<file path="config.mk">
export PLATFORM = ihp-sg13g2
export DESIGN_NAME = decodificador_cuadratura
export DESIGN_NICKNAME = d
export VERILOG_FILES = /design/src/rtl/decodificador_cuadratura.sv
export SDC_FILE = /design/constraint.sdc
export NUM_CORES = 1
export LEC_CHECK = 0
export ABC_AREA = 1
export BUFFER_PORTS_ARGS = -buffer_cell sg13g2_buf_2
export CAP_MARGIN = 25
export CORE_AREA = 20 20 91 129
export DETAILED_ROUTE_END_ITERATION = 12
export DIE_AREA = 0 0 111 149
export PLACE_DENSITY = 0.44
export SETUP_SLACK_MARGIN = 0.5
export SLEW_MARGIN = 20
export SYNTH_ARGS = -nofsm -noshare
export SYNTH_HDL_FRONTEND = slang
export SYNTH_SLANG_ARGS = --single-unit
</file>
<file path="constraint.sdc">
create_clock -name clock -period 2.8 [get_ports clock]
set_input_delay 0.28 -clock clock [delete_from_list [all_inputs] [get_ports clock]]
set_output_delay 0.28 -clock clock [all_outputs]
set_load 0.05 [all_outputs]
</file>
<file path="src/rtl/decodificador_cuadratura.sv">
// decodificador_cuadratura: quadrature encoder decoder with a glitch filter and a wrapping position counter.
//   clock       : rising-edge clock, sole domain
//   reset       : asynchronous, active-low reset
//   canal_a/b   : encoder channels, asynchronous to clock
//   habilitar   : enables position counting (decoding always runs)
//   cargar      : synchronous load of posicion from valor_carga
//   valor_carga : value loaded into posicion
//   paso        : one-cycle pulse per valid quadrature step
//   sentido     : direction of the last valid step (1 = up)
//   error_fase  : one-cycle pulse when A and B change together
//   posicion    : current position, 0..MODULO-1
//   fin_vuelta  : one-cycle pulse when posicion wraps
module decodificador_cuadratura #(
    parameter int MODULO = 16,
    parameter int FILTRO = 3,
    localparam int W = clogb2(MODULO - 1)
) (
    input  logic         clock,
    input  logic         reset,
    input  logic         canal_a,
    input  logic         canal_b,
    input  logic         habilitar,
    input  logic         cargar,
    input  logic [W-1:0] valor_carga,
    output logic         paso,
    output logic         sentido,
    output logic         error_fase,
    output logic [W-1:0] posicion,
    output logic         fin_vuelta
);
    function automatic int clogb2(input int valor);
        int r;
        r = 0;
        for (int v = valor; v > 0; v = v >> 1) r++;
        return r;
    endfunction

    localparam int CW = clogb2(FILTRO);
    localparam logic [W-1:0] MAX = W'(MODULO - 1);

    typedef enum logic {SIN_INICIO, ACTIVO} estado_t;

    logic [1:0]    sync1_q, sync2_q;
    logic [1:0]    cand_q, cand_d;
    logic [CW-1:0] cnt_q, cnt_d;
    logic [1:0]    acept_q, acept_d;
    logic          valido_q, valido_d;
    logic          nuevo_q, nuevo_d;
    estado_t       estado_q, estado_d;
    logic [1:0]    prev_q, prev_d;
    logic          paso_q, paso_d;
    logic          sentido_q, sentido_d;
    logic          error_q, error_d;
    logic [W-1:0]  pos_q, pos_d;
    logic          fin_q, fin_d;

    logic          distinto, acepta, evaluar, sube, baja, salto;
    logic [CW-1:0] cuenta_sig;
    logic [1:0]    idx_n, idx_p, delta;

    always_ff @(posedge clock or negedge reset) begin
        if (!reset) begin
            sync1_q   <= '0;
            sync2_q   <= '0;
            cand_q    <= '0;
            cnt_q     <= '0;
            acept_q   <= '0;
            valido_q  <= 1'b0;
            nuevo_q   <= 1'b0;
            estado_q  <= SIN_INICIO;
            prev_q    <= '0;
            paso_q    <= 1'b0;
            sentido_q <= 1'b0;
            error_q   <= 1'b0;
            pos_q     <= '0;
            fin_q     <= 1'b0;
        end else begin
            sync1_q   <= {canal_a, canal_b};
            sync2_q   <= sync1_q;
            cand_q    <= cand_d;
            cnt_q     <= cnt_d;
            acept_q   <= acept_d;
            valido_q  <= valido_d;
            nuevo_q   <= nuevo_d;
            estado_q  <= estado_d;
            prev_q    <= prev_d;
            paso_q    <= paso_d;
            sentido_q <= sentido_d;
            error_q   <= error_d;
            pos_q     <= pos_d;
            fin_q     <= fin_d;
        end
    end

    always_comb begin
        // Before the first acceptance every stable value counts as new, so it can initialise the decoder.
        distinto   = !valido_q || (sync2_q != acept_q);
        // cnt_q is 0 whenever no candidate is pending, so a stale cand_q match still starts at 1.
        cuenta_sig = ((sync2_q == cand_q) ? cnt_q : '0) + CW'(1);
        acepta     = distinto && (cuenta_sig == CW'(FILTRO));
        cand_d     = sync2_q;
        cnt_d      = (distinto && !acepta) ? cuenta_sig : '0;
        acept_d    = acepta ? sync2_q : acept_q;
        valido_d   = valido_q | acepta;
        nuevo_d    = acepta;
        // Map the Gray sequence 00,01,11,10 to 0..3 so a step is a +/-1 difference mod 4.
        idx_n      = {acept_q[1], ^acept_q};
        idx_p      = {prev_q[1], ^prev_q};
        delta      = idx_n - idx_p;
        evaluar    = nuevo_q && (estado_q == ACTIVO);
        sube       = evaluar && (delta == 2'd1);
        baja       = evaluar && (delta == 2'd3);
        salto      = evaluar && (delta == 2'd2);
        estado_d   = nuevo_q ? ACTIVO : estado_q;
        prev_d     = nuevo_q ? acept_q : prev_q;
        paso_d     = sube | baja;
        sentido_d  = sube ? 1'b1 : baja ? 1'b0 : sentido_q;
        error_d    = salto;
        pos_d      = cargar ? valor_carga :
                     !habilitar ? pos_q :
                     sube ? ((pos_q == MAX) ? '0 : pos_q + W'(1)) :
                     baja ? ((pos_q == '0) ? MAX : pos_q - W'(1)) : pos_q;
        fin_d      = habilitar && !cargar && ((sube && pos_q == MAX) || (baja && pos_q == '0));
    end

    assign paso       = paso_q;
    assign sentido    = sentido_q;
    assign error_fase = error_q;
    assign posicion   = pos_q;
    assign fin_vuelta = fin_q;
endmodule

</file>
==> impl_results.md, run 1 <==
- Clock Power Share: approximately 16%
- Clock-pin slew on the worst setup and hold paths: 50 ps
- Cell Area, Synth: 1910 um^2
- RSZ-0062 raised after global routing: no
- Drt initial violations: 46
- Most frequent cell on the critical path: nand2_2
- Tmin final: roughly 1200 ps
- Largest net degree at the start of global routing: 9
- Hold endpoint: sync1_q[1]
- WP data required: 2880 ps
- Crit start category: flop
- Critical Path End Type: flop
- RR Startpoint: acept_q[1]
- Pre-CTS setup slack: 1640 ps
- Hold Path Class: in2reg
- TNS Setup: 0 ps
- Htree depth: 2
- R2r setup slk: 1640 ps
- Num Clock Sinks: 23
- Ports: 18
- Gr ovfl total: 0
- Cell chain of the critical path: xnor2_1, nand2_2, a21oi_2, nand2_2, inv_1, nand2_2, nand3_1, nand3_1, nand2_1
- Commonest cells after routing, fill and taps aside: dfrbpq_1, nand2_1, buf_2
- Gr usage total: 2.83%
- Critical Path AT: 1240 ps
- Final WL: 3010 um
- CTS tree: built
- Vias per cell: roughly 5.6
- Rows: 28
- Switching part of the total: 24.7%
- Initial antenna violation count: 0
- Register share of total power: 62.2%
- Internal power: slightly below 700 uW
- Worst Path Max Fanout: 6
- Worst Path Buf+Inv: 1
- Die width: 111 um
- Design Power: around 900 uW
- Post-CTS Hold Fix Bufs: 0
- Fillers: 527
- Leak pwr: 0.336 uW
- CTS buffer count: 5
- Mapped Nets: 119
- Share of layout cells above drive strength 1: 21.5%
- First-pass GRT wire length: 4830 um
- Power Density: 417 nW/um^2
- Detailed Place HPWL: roughly 2300 um
- Deepest clock path buffer count: 2
- CP max stage delay: approximately 260 ps
- Root Driver: buf_4
- Clk Latency, worst-skew pair: roughly 200 ps
- Die Y-Extent: roughly 150 um
- Number of remaining DRC errors: 0
- Final Wtd Congestion: 0.501
- Die area: between 15000 and 20000 um^2
- Starting Density: 25.6%
- Buffer count from post-CTS setup fixing: 0
- Yosys cell types: 19
- Slowest cell on the critical path: dfrbpq_1
- Combinational power share: 22.2%
- Synth Instances: 109
- Port Buffer Count: 17
- Remaining antenna violation count after routing: 0
- Yosys reg bits: 23
- CP delay by family, top: simple AND/OR/NAND/NOR gates
- Max-Cap Viols: 0
- Pins over their fanout limit: 0
- Core area: 7470 um^2
- Layout overhead on the synthesized area: 13.3%
- Final hold vios: 0
- Post-DR wirelength/cell: 22.3 um
- DR pass1 iterations: 4
- Layout Cells excl Fill: 135
- Average cell area after synthesis: 17.5 um^2
- Max frequency: 864 MHz
- Vias: 750
- Reg2Reg Depth: 9
- Final net count: approximately 150
- Post-placement cell count: 129
- Status: finished clean
- R2r endpoint: posicion[2]
- Setup slack after layout: 1640 ps
- Hold Crit Start: canal_a
- VDD IR-drop max: 3.50 mV
- CTS resizes: 0
- Register area share after synthesis: between 50 and 60%
- Max Slew Vio Count: 0
- Slew @ Worst Pin: approximately 230 ps
- Ant diodes: 0
- Vias in the first global route: 801
- Synthesis Warnings: 1
- Tap Count: 0
- WS Path Type: reg2reg
- Fin crit share: approximately two fifths
- # setup viols final: 0
- WHS Path Cells: 1
- Skew final: 7.65 ps
- Psw: ~220 uW
- Leading cell type in the layout, fill and taps excluded: dfrbpq_1
- Max-slew headroom: 90.8%
final cells by class:
cell class                 instances  area (um^2)  area share, %
clock buffer                       5         72.6           3.35
clock inverter                     1         5.44          0.251
inverter                          12         65.3           3.02
multi-input combinational         74          719           33.2
sequential                        23         1130           52.1
timing repair buffer              20          176           8.13
logic make-up (layout without fill, tap and decap cells):
group | after synthesis | in the layout | share of synthesized area [%]
buf+inv | 12 | 38 | 3.42
simple gates | 52 | 52 | 22.8
xor+xnor | 9 | 9 | 6.84
compound gates | 11 | 11 | 5.88
mux | 2 | 2 | 2.09
flops | 23 | 23 | 59.0
registers in the layout, summed over array words and instances, names as in the netlist:
name        count
posicion        4
acept_q         2
cand_d          2
cand_q          2
cnt_q           2
prev_q          2
sync1_q         2
error_fase      1
estado_q        1
fin_vuelta      1
nuevo_q         1
paso            1
sentido         1
valido_q        1
through the flow:
step	util, %	hold WS, ps	cell area, um^2
after floorplan	-	184	1910
after global placement	27.9	184	2090
after detailed placement	27.9	184	2090
after CTS	29.0	166	2160
after global routing	29.0	149	2160
final	29.0	172	2160
Yosys cell counts:
cell,n,share of area (%)
dfrbpq_1,23,59
a22oi_1,2,1.1
nand2_1,19,7.2
nor2b_1,4,1.9
xnor2_1,5,3.8
nand2b_1,4,1.9
a21oi_2,1,0.76
nand2_2,4,2.3
xor2_1,4,3.0
or2_1,1,0.47
inv_1,12,3.4
nand3_1,8,3.8
a21o_1,1,0.66
mux2_2,2,2.1
nor3_1,6,2.8
nor2_1,5,1.9
o21ai_1,3,1.4
and2_1,1,0.47
a21oi_1,4,1.9
worst max path at each step:
| stage | from | endpoint | slack [ps] | cells after the start |
|---|---|---|---|---|
| 6_report | acept_q[1] | posicion[2] | 1640 | 9 |
| 5_1_grt | acept_q[1] | posicion[3] | 1510 | 10 |
| 4_1_cts | acept_q[1] | posicion[2] | 1620 | 9 |
| 3_5_place_dp | acept_q[1] | posicion[2] | 1640 | 9 |
| 3_3_place_gp | acept_q[1] | posicion[2] | 1640 | 10 |
| 2_1_floorplan | acept_q[1] | posicion[2] | 1770 | 10 |
power groups by stage:
stage / Clock, uW / Sequential (uW) / Combinational [uW]
after floorplan: 0 / 578 / 142
after global placement: 0 / 567 / 201
after detailed placement: 0 / 569 / 202
after CTS: 147 / 563 / 204
after global routing: 164 / 569 / 222
final: 141 / 562 / 201
worst register-to-register path: stages, from the launching register on:
cell and delay, ps:
dfrbpq_1 260, xnor2_1 150, nand2_2 100, a21oi_2 130, nand2_2 110, inv_1 80, nand2_2 60, nand3_1 40
nand3_1 80, nand2_1 40
routing by layer:
layer / routed length [um] / vias up / share of wire (%) / track usage [%]
Metal1: - / 425 / - / -
Metal5: 16 / - / 0.53 / 0
Metal2: 1760 / 307 / 58 / 7.68
Metal3: 1190 / 14 / 39 / 4.14
Metal4: 48 / 4 / 1.6 / 0
Note: power is estimated with default switching activity, not from simulation.
==> run 2: changes to the inputs <==
ABC_AREA = 0   (was 1)
CORE_AREA = 20 20 92 130   (was 20 20 91 129)
DIE_AREA = 0 0 112 150   (was 0 0 111 149)
PLACE_DENSITY = 0.43   (was 0.44)
clock period = 1.1 ns   (was 2.8 ns; I/O delays follow)
==> run 2 against run 1 <==
Non-clock buffer count is 46 higher. Critical endpoint is now acept_q[0]. Maximum frequency up 2.4%. Flip-flop and latch count did not move. Sequential power rose by 150%. Cell count rose by 21%. Highest routed layer is now Metal4. Total power grew to 2.8 times the previous value. Largest power group unchanged. The run now ends with setup timing unresolved. Combinational power grew to 3.7 times the previous value. Sequential share of layout area down 11 points. Synthesized cell count is 14% lower. Clock power rose to 2.6 times the previous value. Critical path depth decreased by 1.
==> impl_results.md, run 2 <==
- Failing checks: setup timing
- Crit path to: acept_q[0]
- Leak pwr: 0.318 uW (-5.2%)
- Crit start category: flop
- Dpl cell area: 2190 um^2 (+5.1%)
- Pre-CTS setup slack: -5.66 ps (-1650 ps)
- Starting Density: 25.7% (+0.088 points)
- Post-DR wirelength/cell: 21.6 um (-3.1%)
- Root Driver: buf_4
- Leading cell type in the layout, fill and taps excluded: buf_1
- Final hold vios: 0 (unchanged)
- R2r endpoint: acept_q[0]
- CTS tree: built
- Ports: 18 (unchanged)
- Pins over their fanout limit: 0 (unchanged)
- Vias per cell: 5.28 (-4.9%)
- Largest register FFs: 4 (unchanged)
- Largest net degree at the start of global routing: 9 (unchanged)
- Gr usage total: 3.08% (+0.25 points)
- Core area: 7570 um^2 (+1.4%)
- Port Buffer Count: 17 (unchanged)
- Slowest cell on the critical path: dfrbpq_2
- Initial antenna violation count: 0 (unchanged)
- Setup slack after layout: -30.0 ps (-1670 ps)
- Worst setup path startpoint: acept_q[0]
- Drt initial violations: 30 (-35%)
- # setup viols final: 3 (+3)
- Slew @ Worst Pin: 210 ps (-20.7 ps)
- Yosys reg bits: 23 (unchanged)
- Fin crit share: 103% (+61 points)
- Num Clock Sinks: 23 (unchanged)
- Synth Instances: 94 (-14%)
- Critical Path End Type: flop
- Final instance area: 2760 um^2 (+28%)
- Max-Cap Viols: 0 (unchanged)
- Wire length on Metal2: 2250 um (+28%)
- Metal4 WL: 41 um (-15%)
- Tap Count: 0 (unchanged)
- Skew final: 4.30 ps (-3.35 ps)
- Clock-pin slew on the worst setup and hold paths: 50 ps (about the same)
- Mux contribution to synthesized area: 5.79% (+3.7 points)
- Top FF cell, synth: dfrbpq_1
- Cell Area, Synth: 1940 um^2 (+1.7%)
- Die width: 112 um (+0.90%)
- Ant diodes: 0 (unchanged)
- Mapped Nets: 104 (-13%)
- First-pass GRT wire length: 5510 um (+14%)
- Final Util: 36.5% (+7.5 points)
- Average cell area after synthesis: 20.7 um^2 (+18%)
- Die area: 16800 um^2 (+1.6%)
- Max Slew Vio Count: 0 (unchanged)
- Largest family of logic cells by synthesized area: simple AND/OR/NAND/NOR gates
- RSZ-0062 raised after global routing: yes
- Reg2Reg Depth: 8 (-1)
- Status: complete, but fails checks
- Cell chain of the critical path: buf_2, buf_8, buf_8, xnor2_1, nand3_1, nand4_1, buf_4, mux2_2
- Die Y-Extent: 150 um (+0.67%)
- Worst Path Max Fanout: 4 (-2)
- Xor/xnor cell area share of the yosys netlist: 8.22% (+1.4 points)
- R2r setup slk: -30 ps (-1670 ps)
- Synth top area cells: dfrbpq_1, xor2_1, mux2_1
- Final Wtd Congestion: 0.495 (-1.2%)
- Most instantiated cells after synthesis: dfrbpq_1, nand2_1, xor2_1
- Vias in the first global route: 901 (+12%)
- Share of the synthesized area in the top cell type: 58.0% (-0.99 points)
- Tmin final: 1130 ps (-27.2 ps)
- Synthesis Warnings: 1 (unchanged)
- Gr ovfl total: 0 (unchanged)
- Fraction of the mapped netlist area in simple logic gates: 19.5% (-3.3 points)
- Yosys cell types: 26 (+7)
- Number of remaining DRC errors: 0 (unchanged)
- Detailed Place HPWL: 2400 um (+4.0%)
- Layout overhead on the synthesized area: 42.2%
- Critical Path AT: 1210 ps (-30 ps)
- Hold Path Class: in2reg
- DR pass1 iterations: 4 (unchanged)
- VDD IR-drop max: 5.61 mV (+60%)
- Max-slew headroom: 91.6% (+0.82 points)
- Worst hold slack: 84.2 ps (-87.9 ps)
- Rows: 28 (unchanged)
- Post-synth top area cell: dfrbpq_1
- Vias: 861 (+15%)
- RR Startpoint: acept_q[0]
- Clk Latency, worst-skew pair: 190 ps (about the same)
- Htree depth: 2 (unchanged)
- CTS buffer count: 5 (unchanged)
- Max frequency: 885 MHz (+2.4%)
- Final WL: 3520 um (+17%)
- Complex-gate fraction of the synthesized area: 4.10% (-1.8 points)
- Remaining antenna violation count after routing: 0 (unchanged)
- WS Path Type: reg2reg
- Power Density: 901 nW/um^2 (+120%)
- Final net count: 173 (+18%)
- Most frequent cell on the critical path: buf_8
- Register area share after synthesis: 58.0% (-0.99 points)
- Deepest clock path buffer count: 2 (unchanged)
- WP data required: 1180 ps (-1700 ps)
- CP max stage delay: 210 ps (-50 ps)
- Share of layout cells above drive strength 1: 33.1% (+12 points)
- Commonest cells after routing, fill and taps aside: buf_1, buf_2, dfrbpq_1
- Most frequent cell after synthesis: dfrbpq_1
- WL Metal3: 1240 um (+4.0%)
run 2: worst min-delay path by stage:
stage	startpoint	end	slack, ps	cells after the start
after floorplan	canal_b	sync1_q[0]	140	0
after global placement	sync1_q[0]	cand_d[0]	190	0
after detailed placement	sync1_q[1]	cand_d[1]	180	0
after CTS	valor_carga[0]	posicion[0]	80	3
after global routing	habilitar	fin_vuelta	90	3
final	valor_carga[0]	posicion[0]	80	3
run 2: report_power, final:
group | internal, uW | switching, uW
Combinational | 428 | 312
Sequential | 1310 | 73.6
Clock | 181 | 184
Total | 1920 | 570
run 2: per-layer routing:
metal	up-vias	track usage, %	part of all wire, %
Metal5	-	0	0
Metal4	0	0	1.2
Metal3	10	4.05	35
Metal2	374	8.98	64
Metal1	477	-	-
run 2: per-stage QoR:
stage               setup TNS (ps)  total power (uW)  instances
floorplan                        0              1730         94
global placement             -10.2              1830        127
detailed placement           -5.66              1830        127
CTS                              0              2390        157
global route                  -329              2600        163
finish                       -64.0              2490        163
run 2: cells by family after synthesis:
logic type             count (synthesis)
flip-flops                            23
AO/OA/AOI/OAI                          8
XOR/XNOR                              11
buffers and inverters                  7
multiplexers                           6
AND/OR/NAND/NOR                       39
run 2: worst max-delay path: cells and delay by family (launching register included):
family	cells	cell delay (ps)
xor gates and xnor gates	1	80
buffers and inverters	4	340
DFF	1	210
muxes	1	170
and+or+nand+nor	2	210
run 2: cell type report:
type	instances	area [um^2]
fill	491	4810
sequential	23	1150
timing repair buffer	66	758
multi-input combinational	64	755
clock buffer	6	79.8
inverter	3	18.1
clock inverter	1	5.44
run 2: repair_timing:
action,4_1_cts,5_1_grt
setup buffers,21,6
gates resized for setup,28,16
hold buffers,2,0
pin swaps,12,5
hold endpoints to repair,2,0
endpoints found under the setup margin,24,23
==> run 3: changes to the inputs <==
CORE_AREA = 20 20 108 111   (was 20 20 92 130)
DIE_AREA = 0 0 128 131   (was 0 0 112 150)
clock period = 1.16 ns   (was 1.1 ns; I/O delays follow)
==> run 3 against run 2 <==
The run now ends clean. Clock skew about the same. Sequential power fell by 5%. Clock power decreased by 2%. Clock-buffer cell count up 1. Register-to-register slack improved by 60 ps. Worst hold slack gained 18 ps. Critical endpoint is now sentido. Largest power group unchanged.
==> impl_results.md, run 3 (synthesis gave the netlist of run 2 again) <==
- WHS Path Cells: 3 (unchanged)
- Gr ovfl total: 0 (unchanged)
- Gr usage total: 3.06% (-0.027 points)
- RSZ-0062 raised after global routing: yes
- Slowest cell on the critical path: dfrbpq_2
- Post-DR wirelength/cell: 22.3 um (+3.2%)
- Largest net degree at the start of global routing: 9 (unchanged)
- Core area: 7640 um^2 (+0.89%)
- Leading cell type in the layout, fill and taps excluded: buf_1
- Most frequent cell on the critical path: buf_1
- CTS tree: built
- Slew @ Worst Pin: 223 ps (+12.5 ps)
- Hold endpoint: posicion[0]
- Skew final: 4.10 ps (-0.203 ps)
- RR Startpoint: acept_q[1]
- VDD IR-drop max: 6.38 mV (+14%)
- Initial antenna violation count: 0 (unchanged)
- First-pass GRT wire length: 5610 um (+1.8%)
- Reg2Reg Depth: 9 (+1)
- Pins over their fanout limit: 0 (unchanged)
- Die area: 16800 um^2 (-0.19%)
- Vias per cell: 5.56 (+5.2%)
- CTS buffer count: 5 (unchanged)
- Ant diodes: 0 (unchanged)
- Num Clock Sinks: 23 (unchanged)
- Ports: 18 (unchanged)
- Die width: 128 um (+14%)
- Port Buffer Count: 17 (unchanged)
- # setup viols final: 0 (-3)
- Worst Path Max Fanout: 4 (unchanged)
- Final Wtd Congestion: 0.475 (-4.0%)
- Clk Latency, worst-skew pair: 190 ps (about the same)
- Critical Path AT: 1210 ps (about the same)
- Worst Path Buf+Inv: 6 (+2)
- R2r endpoint: sentido
- Crit start category: flop
- Final WL: 3770 um (+7.0%)
- Vias in the first global route: 953 (+5.8%)
- Dpl cell area: 2140 um^2 (-2.4%)
- Final instance area: 2730 um^2 (-1.1%)
- Hold Crit Start: valor_carga[0]
- CP delay by family, top: buffers and inverters
- WS Path Type: reg2reg
- Max Slew Vio Count: 0 (unchanged)
- Vias: 939 (+9.1%)
- Max-slew headroom: 91.1% (-0.50 points)
- DR pass1 iterations: 4 (unchanged)
- Fin crit share: 97.6% (-5.1 points)
- Critical Path End Type: flop
- Deepest clock path buffer count: 2 (unchanged)
- Hold Path Class: in2reg
- Clock-pin slew on the worst setup and hold paths: 50 ps (about the same)
- Multi-input logic area: 755 um^2 (unchanged)
- Fillers: 483 (-1.6%)
- Leak pwr: 0.325 uW (+2.0%)
- Share of layout cells above drive strength 1: 28.4% (-4.7 points)
- FF/Latch Area: 1140 um^2 (-0.47%)
- Tmin final: 1130 ps (+2.18 ps)
- Htree depth: 2 (unchanged)
- Cell chain of the critical path: xor2_1, nor3_2, buf_1, buf_1, buf_1, buf_1, buf_1, buf_1, a21o_1
- Status: finished clean
- Final net count: 178 (+2.9%)
- CP max stage delay: 200 ps (about the same)
- Detailed Place HPWL: 2380 um (-1.0%)
- Max-Cap Viols: 0 (unchanged)
- Number of remaining DRC errors: 0 (unchanged)
- Commonest cells after routing, fill and taps aside: buf_1, buf_2, dfrbpq_1
- Power Density: 876 nW/um^2 (-2.8%)
- Layout overhead on the synthesized area: 40.7%
- Die Y-Extent: 131 um (-13%)
- Remaining antenna violation count after routing: 0 (unchanged)
- Root Driver: buf_4
- WP data required: 1240 ps (+60 ps)
- Largest register FFs: 4 (unchanged)
- Rows: 23 (-18%)
- R2r setup slk: 30 ps (+60 ps)
- Starting Density: 25.4% (-0.23 points)
- Drt initial violations: 33 (+10%)
- Max frequency: 883 MHz (-0.19%)
- Worst hold slack: 102 ps (+17.8 ps)
- Tap Count: 0 (unchanged)
- Final hold vios: 0 (unchanged)
run 3: final cells by class:
| class | count | share of cell area (%) |
|---|---|---|
| Timing Repair Buffer | 71 | 26.6 |
| Multi-Input combinational cell | 64 | 27.6 |
| Sequential cell | 23 | 41.7 |
| Clock buffer | 7 | 3.19 |
| Clock inverter | 1 | 0.199 |
| Inverter | 3 | 0.664 |
run 3: power by group:
part	internal, uW	total (uW)	switching [uW]
clock network	181	358	177
logic	413	725	312
registers	1240	1310	70.0
run 3: how the worst max path moves through the flow:
stage	from	endpoint	slack, ps	cells past startpoint
after global placement	acept_q[1]	posicion[1]	50	6
after CTS	prev_q[0]	posicion[1]	50	6
after global routing	acept_q[1]	sentido	-40	9
after detailed placement	prev_q[0]	posicion[1]	2	6
final	acept_q[1]	sentido	30	9
after floorplan	acept_q[1]	posicion[2]	100	6
run 3: worst register-to-register path, delay by kind of cell, from the launching register on:
family                    cells  stage delay (ps)
AOI/OAI and AO/OA             1               60
xor gates and xnor gates      1              140
buffers and inverters         6              450
DFF                           1              200
and+or+nand+nor               1              160
run 3: per-layer routing:
layer | global-route usage, % | part of all wire [%] | up-vias | wire length (um)
Metal2 | 7.92 | 58 | 410 | 2170
Metal1 | - | - | 492 | -
Metal5 | 0 | 0 | - | 0
Metal4 | 0.0819 | 5.1 | 0 | 194
Metal3 | 4.58 | 37 | 37 | 1400
run 3: stage by stage:
step | setup slack [ps] | util, % | TNS (ps) | power (uW) | cells
global placement | 45.3 | 28.0 | 0 | 1700 | 122
detailed placement | 2.15 | 28.0 | 0 | 1700 | 122
finish | 27.8 | 35.8 | 0 | 2400 | 169
floorplan | 104 | - | 0 | 1640 | 94
global route | -44.6 | 35.8 | -57.8 | 2500 | 169
CTS | 50.0 | 34.6 | 0 | 2310 | 164
run 3: what timing repair did:
item / CTS / global route
setup buffers: 32 / 5
endpoints found under the setup margin: 18 / 18
hold endpoints to repair: 2 / 0
hold buffers: 2 / 0
pin swaps: 9 / 6
resized for setup: 22 / 10
